File: config.mk
export PLATFORM = ihp-sg13g2
export DESIGN_NAME = uart_imem_loader_flat
export DESIGN_NICKNAME = d
export VERILOG_FILES = /design/src/rtl/uart_imem_loader_if.sv /design/src/rtl/uart_imem_loader.sv /design/src/flat_wrapper.sv
export SDC_FILE = /design/constraint.sdc
export NUM_CORES = 1
export LEC_CHECK = 0
export BUFFER_PORTS_ARGS = -buffer_cell sg13g2_buf_2
export CORE_ASPECT_RATIO = 0.7
export CORE_MARGIN = 24
export CORE_UTILIZATION = 56
export DETAILED_ROUTE_END_ITERATION = 10
export GPL_ROUTABILITY_DRIVEN = 0
export GPL_TIMING_DRIVEN = 0
export PLACE_DENSITY = 0.81
export SLEW_MARGIN = 10
export SYNTH_ARGS = -nofsm -noshare
export SYNTH_HDL_FRONTEND = slang
export SYNTH_SLANG_ARGS = --single-unit
export TNS_END_PERCENT = 20
File: constraint.sdc
create_clock -name clk -period 2.83 [get_ports clk]
set_input_delay 0.283 -clock clk [delete_from_list [all_inputs] [get_ports clk]]
set_output_delay 0.283 -clock clk [all_outputs]
set_load 0.005 [all_outputs]
File: src/rtl/uart_imem_loader_if.sv
// Write-side bundle between the UART program loader and instruction memory.
// The loader (master) consumes rx/en and drives the memory write port and status.
interface uart_imem_loader_if #(
   parameter int ADDR_W = 8
);
   logic              rx;
   logic              en;
   logic              we;
   logic [ADDR_W-1:0] waddr;
   logic [31:0]       wdata;
   logic [ADDR_W:0]   word_cnt;
   logic              full;
   logic              frame_err;

   modport master (
      input  rx, en,
      output we, waddr, wdata, word_cnt, full, frame_err
   );

   modport slave (
      output rx, en,
      input  we, waddr, wdata, word_cnt, full, frame_err
   );
endinterface

File: src/rtl/uart_imem_loader.sv
// 8N1 UART receiver that packs every four bytes (little-endian) into a 32-bit
// word and writes it to instruction memory at an auto-incremented address.
module uart_imem_loader #(
   parameter int CLKS_PER_BIT = 434,
   parameter int ADDR_W       = 8
) (
   input  logic               clk,
   input  logic               rst,
   uart_imem_loader_if.master bus
);
   localparam int TMR_W = $clog2(CLKS_PER_BIT);
   localparam logic [TMR_W-1:0]  HALF_LAST = TMR_W'(CLKS_PER_BIT / 2 - 1);
   localparam logic [TMR_W-1:0]  BIT_LAST  = TMR_W'(CLKS_PER_BIT - 1);
   localparam logic [ADDR_W:0]   DEPTH     = {1'b1, {ADDR_W{1'b0}}};

   typedef enum logic [2:0] {
      ST_IDLE,
      ST_START,
      ST_DATA,
      ST_STOP,
      ST_BREAK
   } state_t;

   state_t            state_reg, state_next;
   logic [TMR_W-1:0]  timer_reg, timer_next;
   logic [2:0]        bit_idx_reg, bit_idx_next;
   logic [7:0]        shift_reg, shift_next;
   logic              byte_ok;
   logic              stop_bad;

   logic              rx_meta_reg, rx_s_reg;
   logic [1:0]        byte_idx_reg;
   logic              we_reg;
   logic [ADDR_W-1:0] waddr_reg;
   logic [31:0]       wdata_reg;
   logic [ADDR_W:0]   word_cnt_reg;
   logic [ADDR_W:0]   word_cnt_inc;
   logic              full_reg;
   logic              frame_err_reg;

   assign word_cnt_inc = word_cnt_reg + 1'b1;

   always_ff @(posedge clk or posedge rst) begin
      if (rst) begin
         rx_meta_reg <= 1'b1;
         rx_s_reg    <= 1'b1;
      end else begin
         rx_meta_reg <= bus.rx;
         rx_s_reg    <= rx_meta_reg;
      end
   end

   always_ff @(posedge clk or posedge rst) begin
      if (rst) begin
         state_reg   <= ST_IDLE;
         timer_reg   <= '0;
         bit_idx_reg <= '0;
         shift_reg   <= '0;
      end else begin
         state_reg   <= state_next;
         timer_reg   <= timer_next;
         bit_idx_reg <= bit_idx_next;
         shift_reg   <= shift_next;
      end
   end

   always_comb begin
      state_next   = state_reg;
      timer_next   = timer_reg + 1'b1;
      bit_idx_next = bit_idx_reg;
      shift_next   = shift_reg;
      byte_ok      = 1'b0;
      stop_bad     = 1'b0;
      case (state_reg)
         ST_IDLE: begin
            timer_next = '0;
            if (!rx_s_reg && !full_reg) state_next = ST_START;
         end
         ST_START: begin
            if (timer_reg == HALF_LAST) begin
               timer_next = '0;
               if (!rx_s_reg) begin
                  state_next   = ST_DATA;
                  bit_idx_next = '0;
               end else begin
                  state_next = ST_IDLE;
               end
            end
         end
         ST_DATA: begin
            if (timer_reg == BIT_LAST) begin
               timer_next              = '0;
               shift_next[bit_idx_reg] = rx_s_reg;
               if (bit_idx_reg == 3'd7) state_next = ST_STOP;
               else                     bit_idx_next = bit_idx_reg + 1'b1;
            end
         end
         ST_STOP: begin
            if (timer_reg == BIT_LAST) begin
               timer_next = '0;
               if (rx_s_reg) begin
                  byte_ok    = 1'b1;
                  state_next = ST_IDLE;
               end else begin
                  stop_bad   = 1'b1;
                  state_next = ST_BREAK;
               end
            end
         end
         ST_BREAK: begin
            // A held-low line (break) must release before a new start bit counts.
            timer_next = '0;
            if (rx_s_reg) state_next = ST_IDLE;
         end
         default: state_next = ST_IDLE;
      endcase
      if (!bus.en) begin
         state_next = ST_IDLE;
         timer_next = '0;
         byte_ok    = 1'b0;
         stop_bad   = 1'b0;
      end
   end

   // Lanes 0..2 hold the first three bytes; byte 3 comes straight from shift_reg.
   for (genvar gi = 0; gi < 3; gi++) begin : g_lane
      logic [7:0] lane_reg;
      always_ff @(posedge clk or posedge rst) begin
         if (rst) begin
            lane_reg <= '0;
         end else if (byte_ok && byte_idx_reg == 2'(gi)) begin
            lane_reg <= shift_reg;
         end
      end
   end

   always_ff @(posedge clk or posedge rst) begin
      if (rst) begin
         byte_idx_reg  <= '0;
         we_reg        <= 1'b0;
         waddr_reg     <= '0;
         wdata_reg     <= '0;
         word_cnt_reg  <= '0;
         full_reg      <= 1'b0;
         frame_err_reg <= 1'b0;
      end else if (!bus.en) begin
         byte_idx_reg  <= '0;
         we_reg        <= 1'b0;
         word_cnt_reg  <= '0;
         full_reg      <= 1'b0;
         frame_err_reg <= 1'b0;
      end else begin
         we_reg <= 1'b0;
         if (stop_bad) frame_err_reg <= 1'b1;
         if (byte_ok) begin
            byte_idx_reg <= byte_idx_reg + 1'b1;
            if (byte_idx_reg == 2'd3) begin
               we_reg       <= 1'b1;
               waddr_reg    <= word_cnt_reg[ADDR_W-1:0];
               wdata_reg    <= {shift_reg, g_lane[2].lane_reg,
                                g_lane[1].lane_reg, g_lane[0].lane_reg};
               word_cnt_reg <= word_cnt_inc;
               full_reg     <= (word_cnt_inc == DEPTH);
            end
         end
      end
   end

   // Gating with en makes an en drop during the strobe cycle suppress the write.
   assign bus.we        = we_reg & bus.en;
   assign bus.waddr     = waddr_reg;
   assign bus.wdata     = wdata_reg;
   assign bus.word_cnt  = word_cnt_reg;
   assign bus.full      = full_reg;
   assign bus.frame_err = frame_err_reg;
endmodule

File: src/flat_wrapper.sv
// flat-port wrapper written by rule: the top's interface ports become plain ports
module uart_imem_loader_flat 
#(
   parameter int CLKS_PER_BIT = 434,
   parameter int ADDR_W       = 8
)
  (clk, rst, bus_rx, bus_en, bus_we, bus_waddr, bus_wdata, bus_word_cnt, bus_full, bus_frame_err);
  uart_imem_loader_if #(.ADDR_W(ADDR_W)) bus_i ();
  input  logic clk;
  input  logic rst;
  input wire logic [$bits(bus_i.rx)-1:0] bus_rx;
  input wire logic [$bits(bus_i.en)-1:0] bus_en;
  output wire logic [$bits(bus_i.we)-1:0] bus_we;
  output wire logic [$bits(bus_i.waddr)-1:0] bus_waddr;
  output wire logic [$bits(bus_i.wdata)-1:0] bus_wdata;
  output wire logic [$bits(bus_i.word_cnt)-1:0] bus_word_cnt;
  output wire logic [$bits(bus_i.full)-1:0] bus_full;
  output wire logic [$bits(bus_i.frame_err)-1:0] bus_frame_err;
  assign bus_i.rx = bus_rx;
  assign bus_i.en = bus_en;
  assign bus_we = bus_i.we;
  assign bus_waddr = bus_i.waddr;
  assign bus_wdata = bus_i.wdata;
  assign bus_word_cnt = bus_i.word_cnt;
  assign bus_full = bus_i.full;
  assign bus_frame_err = bus_i.frame_err;
  uart_imem_loader #(.CLKS_PER_BIT(CLKS_PER_BIT), .ADDR_W(ADDR_W)) u_core (.clk(clk), .rst(rst), .bus(bus_i));
endmodule
== Word level (Yosys, flattened, before mapping) ==
Index checks and enable logic that the tools add are counted.

* Bits in registers: 103
* Input bits: 4
* Logic and storage cells: 107

* $add $sub $neg: 4
* $lt $le $gt $ge: 2
* Eq/ne operators: 24
* Mux-type cells: 43
* Bitwise logic cells: 1
* Reductions and logical operators: 17

{| class="wikitable"
|+ Operator list
! cell !! count
|-
| two-way mux 9 bit || 6
|-
| two-way mux 3 bit || 12
|-
| one-hot mux 9 bit (3 select lines) || 1
|-
| adder 9 x 1 -> 9 bit, second input constant || 2
|-
| == test 9 bit, second input constant || 2
|-
| inequality test 3 x 2 -> 1 bit, second input constant || 6
|-
| two-way mux 1 bit || 17
|-
| one-hot mux 3 bit (5 select lines) || 1
|-
| inequality test 2 x 1 -> 1 bit, second input constant || 5
|-
| == test 9 x 8 -> 1 bit, second input constant || 1
|-
| bitwise mux 8 bit || 1
|-
| == test 3 x 2 -> 1 bit, second input constant || 2
|-
| == test 3 bit, second input constant || 2
|-
| two-way mux 2 bit || 3
|-
| one-hot mux 3 bit (2 select lines) || 1
|-
| AND reduction 6 bit || 1
|-
| logical AND 1 bit || 5
|-
| AND reduction 5 bit || 1
|-
| == test 2 bit, second input constant || 2
|-
| < comparator 3 x 4 -> 1 bit, second input constant || 1
|-
| inequality test 2 bit, second input constant || 2
|-
| AND reduction 2 bit || 2
|-
| OR reduction 2 bit || 2
|-
| adder 3 x 1 -> 3 bit, second input constant || 1
|-
| 11 further kinds || 12
|}

== Depth between registers and ports, before layout ==
Gate-level depths: netlist of the first run.

* Depth after elaboration: 6
* Gate-level depth with buffers: 8
* Depth with buffers taken out: 5

== Worst setup path before layout of the first run ==
Ideal clock, no wire load.

* Kind: input port to flip-flop
* Start: input bus_en
* End: register u_core.word_cnt_reg[8], in the netlist u_core.bus.word_cnt[8]
* Setup time: 0.118 ns
* Arrival: 1.109 ns
* Data required time: 2.712 ns
* Slack: 1.603 ns
* Stages: 7
* Cell sequence: buf_8 > nand3b_1 > or4_1 > nor2_2 > buf_8 > nand3_1 > mux2_1

* Word-level cells in the longest chain between the ends: 3

{| class="wikitable"
|+ Ends and longest elaborated chain
! element !! line !! RTL
|-
| from (decl) || flat_wrapper.sv:12 || <nowiki>input wire logic [$bits(bus_i.en)-1:0] bus_en;</nowiki>
|-
| two-way mux 1 bit || uart_imem_loader.sv:117 || <nowiki>if (!bus.en) begin</nowiki>
|-
| inequality test 2 x 1 -> 1 bit (no line) || -- ||
|-
| AND reduction 2 bit (no line) || -- ||
|-
| to (signal assigned) || uart_imem_loader.sv:162 || <nowiki>word_cnt_reg <= word_cnt_inc;</nowiki>
|-
| to (decl) || uart_imem_loader.sv:36 || <nowiki>logic [ADDR_W:0] word_cnt_reg;</nowiki>
|}

Parallel ways exist; a longest one is shown, timed or not.
A chain may end at the register's enable or synchronous reset.

== Worst setup path in the final report of the first run ==
* Start: register u_core.state_reg[1]
* End: register u_core.wdata_reg[18], in the netlist u_core.bus.wdata[18]

* Word-level cells in the longest chain between the ends: 4

{| class="wikitable"
|+ Ends and longest elaborated chain
! element !! line !! RTL
|-
| from (decl) || uart_imem_loader.sv:24 || <nowiki>state_t state_reg, state_next;</nowiki>
|-
| from (signal assigned) || uart_imem_loader.sv:60 || <nowiki>state_reg <= state_next;</nowiki>
|-
| == test 3 x 2 -> 1 bit || uart_imem_loader.sv:74 || <nowiki>case (state_reg)</nowiki>
|-
| two-way mux 1 bit || uart_imem_loader.sv:74 ||
|-
| two-way mux 1 bit || uart_imem_loader.sv:117 ||
|-
| AND reduction 3 bit (no line) || -- ||
|-
| to (signal assigned) || uart_imem_loader.sv:160 || <nowiki>wdata_reg <= {shift_reg, g_lane[2].lane_reg,</nowiki>
|-
| to (decl) || uart_imem_loader.sv:35 || <nowiki>logic [31:0] wdata_reg;</nowiki>
|}

No other way between the ends.

==> reports/results.tsv, run 1 <==
stage	metric	value	unit
synthesis	synthesis.area	0.00821	mm²
timing	worstMarginPinSlew	0.356	ns
worst_setup_path	crit_arrival	1.93	ns
min_path	hold_path.class	in2reg	
clocking	worstSkewPairLatency	0.29	ns
outcome	status	complete, but fails checks	
synthesis	syn-num-nets	361	
timing	skew	0.00724	ns
final_layout	area_growth	18.3	%
timing	drv_fanout	1	
clocking	cts_setup_buffers	0	
timing	slew_headroom	0.858	
power_and_ir_drop	switching_share	0.148	
synthesis	yosys_warnings	1	
synthesis	yosys_register_bits	103	
outcome	violations	fanout limit	
worst_setup_path	cp-end-kind	flip-flop	
drt	routed-wl-metal4	264	µm
worst_setup_path	worst-setup-path-type	reg2reg	
worst_setup_path	startpoint_type	flip-flop	
clocking	clk_pin_slew_worst_paths	0.03	ns
power_and_ir_drop	p_clk_frac	0.375	
power_and_ir_drop	p_per_area	348	mW/mm²
synthesis	yosysTopAreaCell	dfrbpq_1	
final_layout	antenna_cells	0	
timing	period_minus_slack	1.76	ns
clocking	h-tree-depth	4	
placed_design	portBuffers	54	
global_routing	grt_overflow_total	0	
drt	vias	3071	
clocking	clk_path_buf_depth	2	
floorplan	rows	26	
synthesis	seq_area_frac_synth	0.615	
global_routing	antenna_found_initial	0	
synthesis	synth_top_area_frac	0.615	
worst_setup_path	crit_required	3.00	ns
floorplan	die_x	193	µm
floorplan	start_util	0.578	
timing	drv_slew	0	
clocking	cts_buffers	17	
final_layout	finalInstanceArea	0.00971	mm²
final_layout	nNetsFinal	464	
floorplan	io-pin-count	56	
floorplan	die-area	0.0288	mm²
timing	final-hold-violation-count	0	
clocking	clockRootBuffer	buf_8	
clocking	holdBufCountCts	0	
timing	rsz0062_at_grt	no	
clocking	clkSinkCount	103	
synthesis	synth_ff_type	dfrbpq_1	
power_and_ir_drop	vdd_drop_max	0.00330	V
power_and_ir_drop	total_power	3.39	mW
run	cap_violations	0	
global_routing	grtUsageTotal	0.0674	
placed_design	dp_hpwl	10.4	mm
power_and_ir_drop	leakage	358	nW
drt	finalWirelength	13.8	mm
timing	setup_viol	0	
power_and_ir_drop	combPwrFrac	0.034	
synthesis	synth_most_common_cell	dfrbpq_1	
floorplan	core	0.0142	mm²
synthesis	netlist_instances	357	
drt	viasPerCell	6.58	
clocking	cts_tree	done	
final_layout	drive_gt1_frac	0.184	
global_routing	grt_first_pass_wirelength	22.0	mm
power_and_ir_drop	p_seq_frac	0.591	
drt	drt_iter0_markers	183	
clocking	ctsResizeCount	0	
drt	routed.top_layer	Metal4	
final_layout	largest_reg_flops	32	
drt	dr.pass1.iters	4	
timing	finalCritPeriodShare	0.623	
timing	fmax	567	MHz
drt	wirelength_metal2	7.11	mm
synthesis	synth_area_per_cell	23.0	µm²
synthesis	synth_common_cells	103 x dfrbpq_1, 76 x mux2_1, 19 x nand2_1, 19 x nor2_1	
global_routing	grt_pass1_vias	3264	
drt	wl_metal3	6.43	mm
synthesis	ys_types	31	
power_and_ir_drop	p_switching	0.501	mW
worst_setup_path	cp_max_fo	8	
power_and_ir_drop	internal_power	2.88	mW
final_layout	fillers	601	
placed_design	placed_area	0.00892	mm²
floorplan	nWellTaps	0	
synthesis	yosys-top-cells-area	dfrbpq_1 61%, mux2_1 17%, buf_8 2.0%	
drt	detail-route-antenna-nets	0	
drt	wire_per_inst	29.5	µm
floorplan	die_h	149	µm
drt	drc_errors	0	
global_routing	grt_max_degree	17	
critical path: stages, from the launching register on:
cell      delay [ns]
dfrbpq_1        0.19
buf_1           0.16
nor2b_2         0.21
nand4_1         0.28
nor2_2          0.12
buf_8           0.12
buf_8           0.08
buf_1           0.25
mux2_1          0.24
power by group through the flow:
stage / clock, mW / combinational [mW] / sequential (mW)
floorplan: 0 / 0.0794 / 2.02
global placement: 0 / 0.0957 / 2.03
detailed placement: 0 / 0.113 / 2.02
CTS: 1.28 / 0.114 / 2.00
global route: 1.35 / 0.126 / 2.00
finish: 1.27 / 0.115 / 2.00
layer usage:
metal,GRT usage,up-vias
Metal2,0.165,1447
Metal1,-,1547
Metal4,0,0
Metal5,0,-
Metal3,0.111,77
area by class of cell:
cell class / instances / area (µm²) / share of cell area
Clock inverter: 9 / 49.0 / 0.00504
Multi-Input combinational cell: 223 / 2830 / 0.291
Clock buffer: 17 / 749 / 0.0771
Timing Repair Buffer: 84 / 708 / 0.0728
Buffer: 15 / 245 / 0.0252
Inverter: 16 / 87.1 / 0.00897
Sequential cell: 103 / 5050 / 0.519
final timing paths:
| kind | start | end | slack [ns] | depth (start not counted) |
|---|---|---|---|---|
| max in group asynchronous | rst | u_core.bus.word_cnt[7] | 1.80 | 6 |
| min in group asynchronous | rst | u_core.we_reg | 0.34 | 3 |
| setup / recovery | u_core.state_reg[1] | u_core.bus.wdata[18] | 1.07 | 8 |
| hold reg to reg | u_core.rx_meta_reg | u_core.rx_s_reg | 0.19 | 0 |
| hold / removal | bus_rx | u_core.rx_meta_reg | 0.09 | 2 |
| setup reg to reg | u_core.state_reg[1] | u_core.bus.wdata[18] | 1.07 | 8 |
cells by family after synthesis:
kind of cell | count (synthesis) | share of synthesized area
flops | 103 | 0.615
buf+inv | 31 | 0.0405
mux | 76 | 0.168
compound gates | 19 | 0.0230
xor+xnor | 12 | 0.0212
simple gates | 116 | 0.133
stage by stage:
step                worst slack, ns  hold slack (ns)   util  std cells  setup TNS, ns
floorplan                     0.567            0.184      -        357              0
global placement            -0.0624            0.184  0.613        411          -3.30
detailed placement             1.11            0.186  0.628        441              0
CTS                            1.05           0.0842  0.684        467              0
global route                  0.948           0.0642  0.684        467              0
finish                         1.07           0.0927  0.684        467              0
cells in the final DEF (no fill, tap or decap), types with 2 or more instances in the layout:
| cell | n |
|---|---|
| a21o_1 | 4 |
| a21oi_1 | 5 |
| and2_1 | 9 |
| and3_1 | 3 |
| and4_1 | 2 |
| buf_1 | 35 |
| buf_16 | 16 |
| buf_2 | 54 |
| buf_4 | 3 |
| buf_8 | 8 |
| dfrbpq_1 | 103 |
| inv_1 | 25 |
| mux2_1 | 76 |
| nand2_1 | 19 |
| nand2b_1 | 9 |
| nand3_1 | 16 |
| nand3b_1 | 2 |
| nand4_1 | 8 |
| nor2_1 | 19 |
| nor2b_1 | 3 |
| nor3_1 | 10 |
| nor4_1 | 5 |
| nor4_2 | 2 |
| o21ai_1 | 9 |
| or2_1 | 3 |
| or4_1 | 2 |
| xnor2_1 | 6 |
| xor2_1 | 6 |
Power figures use the tool's default switching activity.
==> inputs of run 2 (changes only) <==
- clock period: 2.83 -> 1.8 ns (I/O delays scaled with it)
==> run 2 against run 1 <==
Effect of this change:
- the run still ends with fanout limit unresolved
- global-route usage is 0.10 points higher
- combinational power is 58% higher
- clock-buffer cell count stayed put
- sequential power rose by 57%
- maximum frequency increased by 7.3%
- total power up 58%
- first-iteration DRC count increased by 23%
- critical path depth stayed put
- non-clock buffer count rose by 3
- flip-flop and latch count is the same
- setup slack worse by 0.91 ns
==> reports/results.tsv, run 2 (same netlist as run 1, synthesis figures left out) <==
stage	metric	value	unit
worst_setup_path	crit_arrival	1.81	ns
worst_setup_path	ff2ff_path_depth	8	
clocking	clk_path_buf_depth	2	
power_and_ir_drop	p_switching	0.805	mW
power_and_ir_drop	p_per_area	548	mW/mm²
timing	skew	0.00693	ns
final_layout	largest_reg_flops	32	
final_layout	layout_common_cells	103 x dfrbpq_1, 76 x mux2_1, 54 x buf_2, 37 x buf_1, 24 x inv_1	
drt	wire_per_inst	29.6	µm
global_routing	grtUsageTotal	0.0684	
min_path	hold_path.class	in2reg	
timing	final-hold-violation-count	0	
timing	tns	0	ns
global_routing	use_metal2	0.168	
power_and_ir_drop	leakage	355	nW
global_routing	grt_first_pass_wirelength	22.3	mm
floorplan	nWellTaps	0	
worst_setup_path	startpoint_type	flip-flop	
drt	viasPerCell	6.36	
timing	drv_fanout	1	
drt	detail-route-antenna-nets	0	
drt	drc_errors	0	
worst_setup_path	path_cells	buf_1, nor2b_2, nand4_1, nor2_2, buf_8, buf_8, buf_1, mux2_1	
final_layout	final_common_cell	dfrbpq_1	
floorplan	die-area	0.0288	mm²
final_layout	nNetsFinal	467	
power_and_ir_drop	p_seq_frac	0.589	
timing	setup_slack	0.157	ns
timing	worstMarginPinSlew	0.363	ns
timing	fmax	609	MHz
placed_design	pre_cts_slack	0.100	ns
power_and_ir_drop	internal_power	4.54	mW
worst_setup_path	cp_max_fo	8	
placed_design	portBuffers	54	
clocking	clkSinkCount	103	
floorplan	rows	26	
final_layout	fillers	606	
floorplan	start_util	0.578	
drt	vias	2990	
worst_setup_path	r2r_start	u_core.state_reg[1]	
final_layout	antenna_cells	0	
placed_design	dp_hpwl	10.2	mm
power_and_ir_drop	switching_share	0.151	
timing	slew_headroom	0.855	
timing	finalCritPeriodShare	0.913	
global_routing	grt_max_degree	17	
worst_setup_path	cp-end-kind	flip-flop	
global_routing	metal4_usage	0	
outcome	violations	fanout limit	
timing	setup_viol	0	
global_routing	grt_overflow_total	0	
floorplan	die_h	149	µm
timing	drv_slew	0	
clocking	h-tree-depth	4	
worst_setup_path	critPathBufInv	4	
timing	period_minus_slack	1.64	ns
global_routing	grt_pass1_vias	3268	
floorplan	die_x	193	µm
run	cap_violations	0	
floorplan	io-pin-count	56	
worst_setup_path	rrSetupSlack	0.16	ns
global_routing	top_usage_layer	Metal2	
clocking	cts_buffers	17	
clocking	clockRootBuffer	buf_8	
drt	drt_iter0_markers	226	
clocking	ctsResizeCount	0	
worst_setup_path	cp_slowest_stage_delay	0.24	ns
power_and_ir_drop	p_clk_frac	0.377	
min_path	worstHoldEndpoint	u_core.state_reg[1]	
drt	finalWirelength	13.9	mm
power_and_ir_drop	combPwrFrac	0.034	
global_routing	gr-usage-metal3	0.112	
power_and_ir_drop	vdd_drop_max	0.00591	V
final_layout	drive_gt1_frac	0.185	
clocking	clk_pin_slew_worst_paths	0.03	ns
worst_setup_path	r2r-end	u_core.bus.wdata[10]	
worst_setup_path	cp_top_family	buffers and inverters	
floorplan	core	0.0142	mm²
worst_setup_path	crit_required	1.97	ns
drt	dr.pass1.iters	4	
timing	rsz0062_at_grt	no	
global_routing	antenna_found_initial	0	
clocking	cts_tree	done	
worst_setup_path	worst-setup-path-type	reg2reg	
final_layout	fin_util	0.686	
clocking	worstSkewPairLatency	0.30	ns
worst_setup_path	slowest_stage	buf_1	
final_layout	area_growth	18.7	%
min_path	min_path_cells	3	
outcome	status	complete, but fails checks	
min_path	worstHoldStart	bus_en	
-- run 2: cell types whose count changed in the layout (fill, tap and decap cells not counted) --
cell	before	now
inv_1	25	24
inv_2	0	1
dlygate4sd3_1	0	1
buf_1	35	37
-- run 2: metrics by stage --
stage	total power, mW	instance area [µm²]	instances	hold slack, ns
detailed placement	3.35	8920	441	0.187
CTS	5.36	9730	468	0.0718
global placement	3.33	8700	411	0.184
floorplan	3.30	8210	357	0.184
global route	5.48	9750	470	0.0818
finish	5.34	9750	470	0.0793
-- run 2: power groups by stage --
stage               clock network (mW)  logic, mW  registers (mW)
finish                            2.02      0.182            3.14
global route                      2.13      0.202            3.14
CTS                               2.04      0.180            3.14
detailed placement                   0      0.178            3.17
global placement                     0      0.151            3.18
floorplan                            0      0.125            3.17
-- run 2: cell type report --
class / instances / area [µm²] / share of cell area
inverters: 16 / 88.9 / 0.00912
clock buffers: 17 / 749 / 0.0769
flip-flops and latches: 103 / 5050 / 0.518
multi-input cells: 223 / 2830 / 0.290
plain buffers: 15 / 245 / 0.0251
repair buffers: 87 / 738 / 0.0758
clock inverters: 9 / 49.0 / 0.00503
-- run 2: what timing repair did --
action | in CTS | in global routing
hold buffers | 1 | 0
setup buffers | 0 | 2
endpoints found under the setup margin | 0 | 25
endpoints found under the hold margin | 1 | 0
-- run 2: worst max path at each step --
stage | startpoint | to | slack [ns] | cells past startpoint
global placement | rst | u_core.bus.waddr[0] | 0.13 | 2
global route | u_core.state_reg[1] | u_core.bus.wdata[10] | 0.03 | 8
floorplan | rst | u_core.bit_idx_reg[0] | 0.51 | 1
finish | u_core.state_reg[1] | u_core.bus.wdata[10] | 0.16 | 8
CTS | u_core.state_reg[1] | u_core.bus.wdata[10] | 0.08 | 8
detailed placement | u_core.state_reg[1] | u_core.bus.wdata[10] | 0.10 | 8
-- run 2: tightest hold or removal path, stage by stage --
cell	delay [ns]
buf_8	0.06
nand2b_1	0.05
nor4_1	0.05
-- run 2: metal layers --
metal	routed length [µm]	up-vias
Metal3	6490	35
Metal4	158	0
Metal1	-	1547
Metal5	0	-
Metal2	7270	1408
==> inputs of run 3 (changes only) <==
- BUFFER_PORTS_ARGS: -buffer_cell sg13g2_buf_2 -> -buffer_cell sg13g2_buf_4
- SETUP_SLACK_MARGIN: unset -> 0.02
==> run 3 against run 2 <==
Effect of this change:
- the flow still finishes with violations (fanout limit)
- die area is the same
- combinational power grew 2%
- via count grew 1.5%
- final cell count is the same
- flip-flop and latch count is the same
- critical endpoint unchanged
- largest cell class unchanged
- highest routed layer is now Metal5
==> reports/results.tsv, run 3 (same netlist as run 1, synthesis figures left out) <==
stage	metric	value	unit
min_path	hold_path.class	in2reg	
timing	tns	0	ns
outcome	status	complete, but fails checks	
placed_design	placed_area	0.00921	mm²
worst_setup_path	cp_max_fo	8	
floorplan	rows	26	
final_layout	largest_reg_flops	32	
drt	finalWirelength	13.9	mm
clocking	clk_pin_slew_worst_paths	0.03	ns
worst_setup_path	cp_top_family	buffers and inverters	
worst_setup_path	critPathBufInv	5	
global_routing	grt_pass1_vias	3220	
timing	finalCritPeriodShare	0.896	
worst_setup_path	slowest_stage	buf_1	
final_layout	nNetsFinal	467	
timing	period_minus_slack	1.61	ns
timing	final-hold-violation-count	0	
placed_design	portBuffers	54	
worst_setup_path	cp-startpoint	u_core.state_reg[1]	
clocking	clockRootBuffer	buf_8	
worst_setup_path	startpoint_type	flip-flop	
final_layout	layout_common_cells	103 x dfrbpq_1, 76 x mux2_1, 57 x buf_4, 36 x buf_1, 24 x inv_1	
final_layout	fillers	562	
timing	drv_slew	0	
timing	setup_viol	0	
floorplan	core	0.0142	mm²
timing	fmax	620	MHz
drt	drc_errors	0	
power_and_ir_drop	vdd_drop_max	0.00279	V
drt	detail-route-antenna-nets	0	
final_layout	area_growth	22.3	%
worst_setup_path	endpoint	u_core.bus.wdata[10]	
min_path	min_path_cells	3	
timing	slew_headroom	0.858	
min_path	worstHoldStart	bus_en	
timing	worstMarginPinSlew	0.356	ns
floorplan	die_x	193	µm
global_routing	grt_first_pass_wirelength	22.3	mm
final_layout	finalInstanceArea	0.0100	mm²
global_routing	antenna_found_initial	0	
timing	rsz0062_at_grt	no	
drt	drt_iter0_markers	176	
clocking	worstSkewPairLatency	0.30	ns
final_layout	final_common_cell	dfrbpq_1	
power_and_ir_drop	p_per_area	531	mW/mm²
global_routing	grt_max_degree	17	
floorplan	die-area	0.0288	mm²
drt	dr.pass1.iters	4	
clocking	cts_tree	done	
worst_setup_path	crit_required	1.97	ns
power_and_ir_drop	total_power	5.33	mW
drt	vias	3035	
clocking	ctsResizeCount	0	
drt	viasPerCell	6.46	
global_routing	grt_overflow_total	0	
worst_setup_path	cp_slowest_stage_delay	0.22	ns
timing	drv_fanout	1	
worst_setup_path	rrSetupSlack	0.19	ns
final_layout	seqCellArea	0.00505	mm²
clocking	clkSinkCount	103	
final_layout	antenna_cells	0	
run	cap_violations	0	
floorplan	start_util	0.578	
final_layout	fin_util	0.707	
worst_setup_path	r2r-end	u_core.bus.wdata[10]	
timing	hold-worst-slack	0.102	ns
worst_setup_path	cp.depth	9	
global_routing	grtUsageTotal	0.0682	
power_and_ir_drop	leakage	348	nW
outcome	violations	fanout limit	
timing	skew	0.0104	ns
worst_setup_path	ff2ff_path_depth	9	
worst_setup_path	path_cells	buf_1, nor2b_2, nand4_1, buf_2, nor2_2, buf_8, buf_8, buf_1, mux2_1	
clocking	h-tree-depth	4	
final_layout	multi_input_area	0.00283	mm²
worst_setup_path	worst-setup-path-type	reg2reg	
placed_design	dp_hpwl	10.3	mm
floorplan	nWellTaps	0	
worst_setup_path	cp-end-kind	flip-flop	
floorplan	io-pin-count	56	
worst_setup_path	r2r_start	u_core.state_reg[1]	
floorplan	die_h	149	µm
final_layout	drive_gt1_frac	0.187	
drt	wire_per_inst	29.6	µm
clocking	cts_buffers	17	
worst_setup_path	crit_arrival	1.78	ns
clocking	clk_path_buf_depth	2	
==> run 3: power breakdown <==
part           internal (mW)  total, mW  switching, mW
combinational         0.0677      0.186          0.118
clock                   1.34       2.00          0.657
sequential              3.13       3.14         0.0190
==> run 3: metal layers <==
metal / share of wire / wire (µm) / vias up / global-route usage
Metal1: - / - / 1544 / -
Metal3: 0.47 / 6510 / 66 / 0.113
Metal2: 0.51 / 7070 / 1423 / 0.166
Metal5: 0.0024 / 34 / - / 0
Metal4: 0.022 / 313 / 2 / 0.000315
==> run 3: worst min-delay path by stage <==
stage	endpoint	slack, ns
finish	u_core.state_reg[1]	0.10
global route	u_core.state_reg[1]	0.11
CTS	u_core.state_reg[1]	0.08
detailed placement	u_core.rx_s_reg	0.18
global placement	u_core.rx_s_reg	0.18
floorplan	u_core.rx_s_reg	0.18
==> run 3: timing repair <==
action	4_1_cts	5_1_grt
hold buffers	1	0
setup endpoints to repair	0	35
setup buffers	0	2
endpoints found under the hold margin	1	0
==> run 3: cell type report <==
cell class / count / share of cell area
clock inverters: 9 / 0.00488
repair buffers: 87 / 0.103
plain buffers: 15 / 0.0244
flip-flops and latches: 103 / 0.502
multi-input cells: 223 / 0.282
inverters: 16 / 0.00885
clock buffers: 17 / 0.0746
==> run 3: tightest hold or removal path, cell delays in order <==
cell and delay (ns):
buf_8 0.06, nand2b_1 0.06, nor4_1 0.05
==> run 3: per-stage QoR <==
step	std cells	setup WS, ns
3_5_place_dp	441	0.0806
3_3_place_gp	411	0.123
6_report	470	0.187
2_1_floorplan	357	0.511
4_1_cts	468	0.0543
5_1_grt	470	0.0709
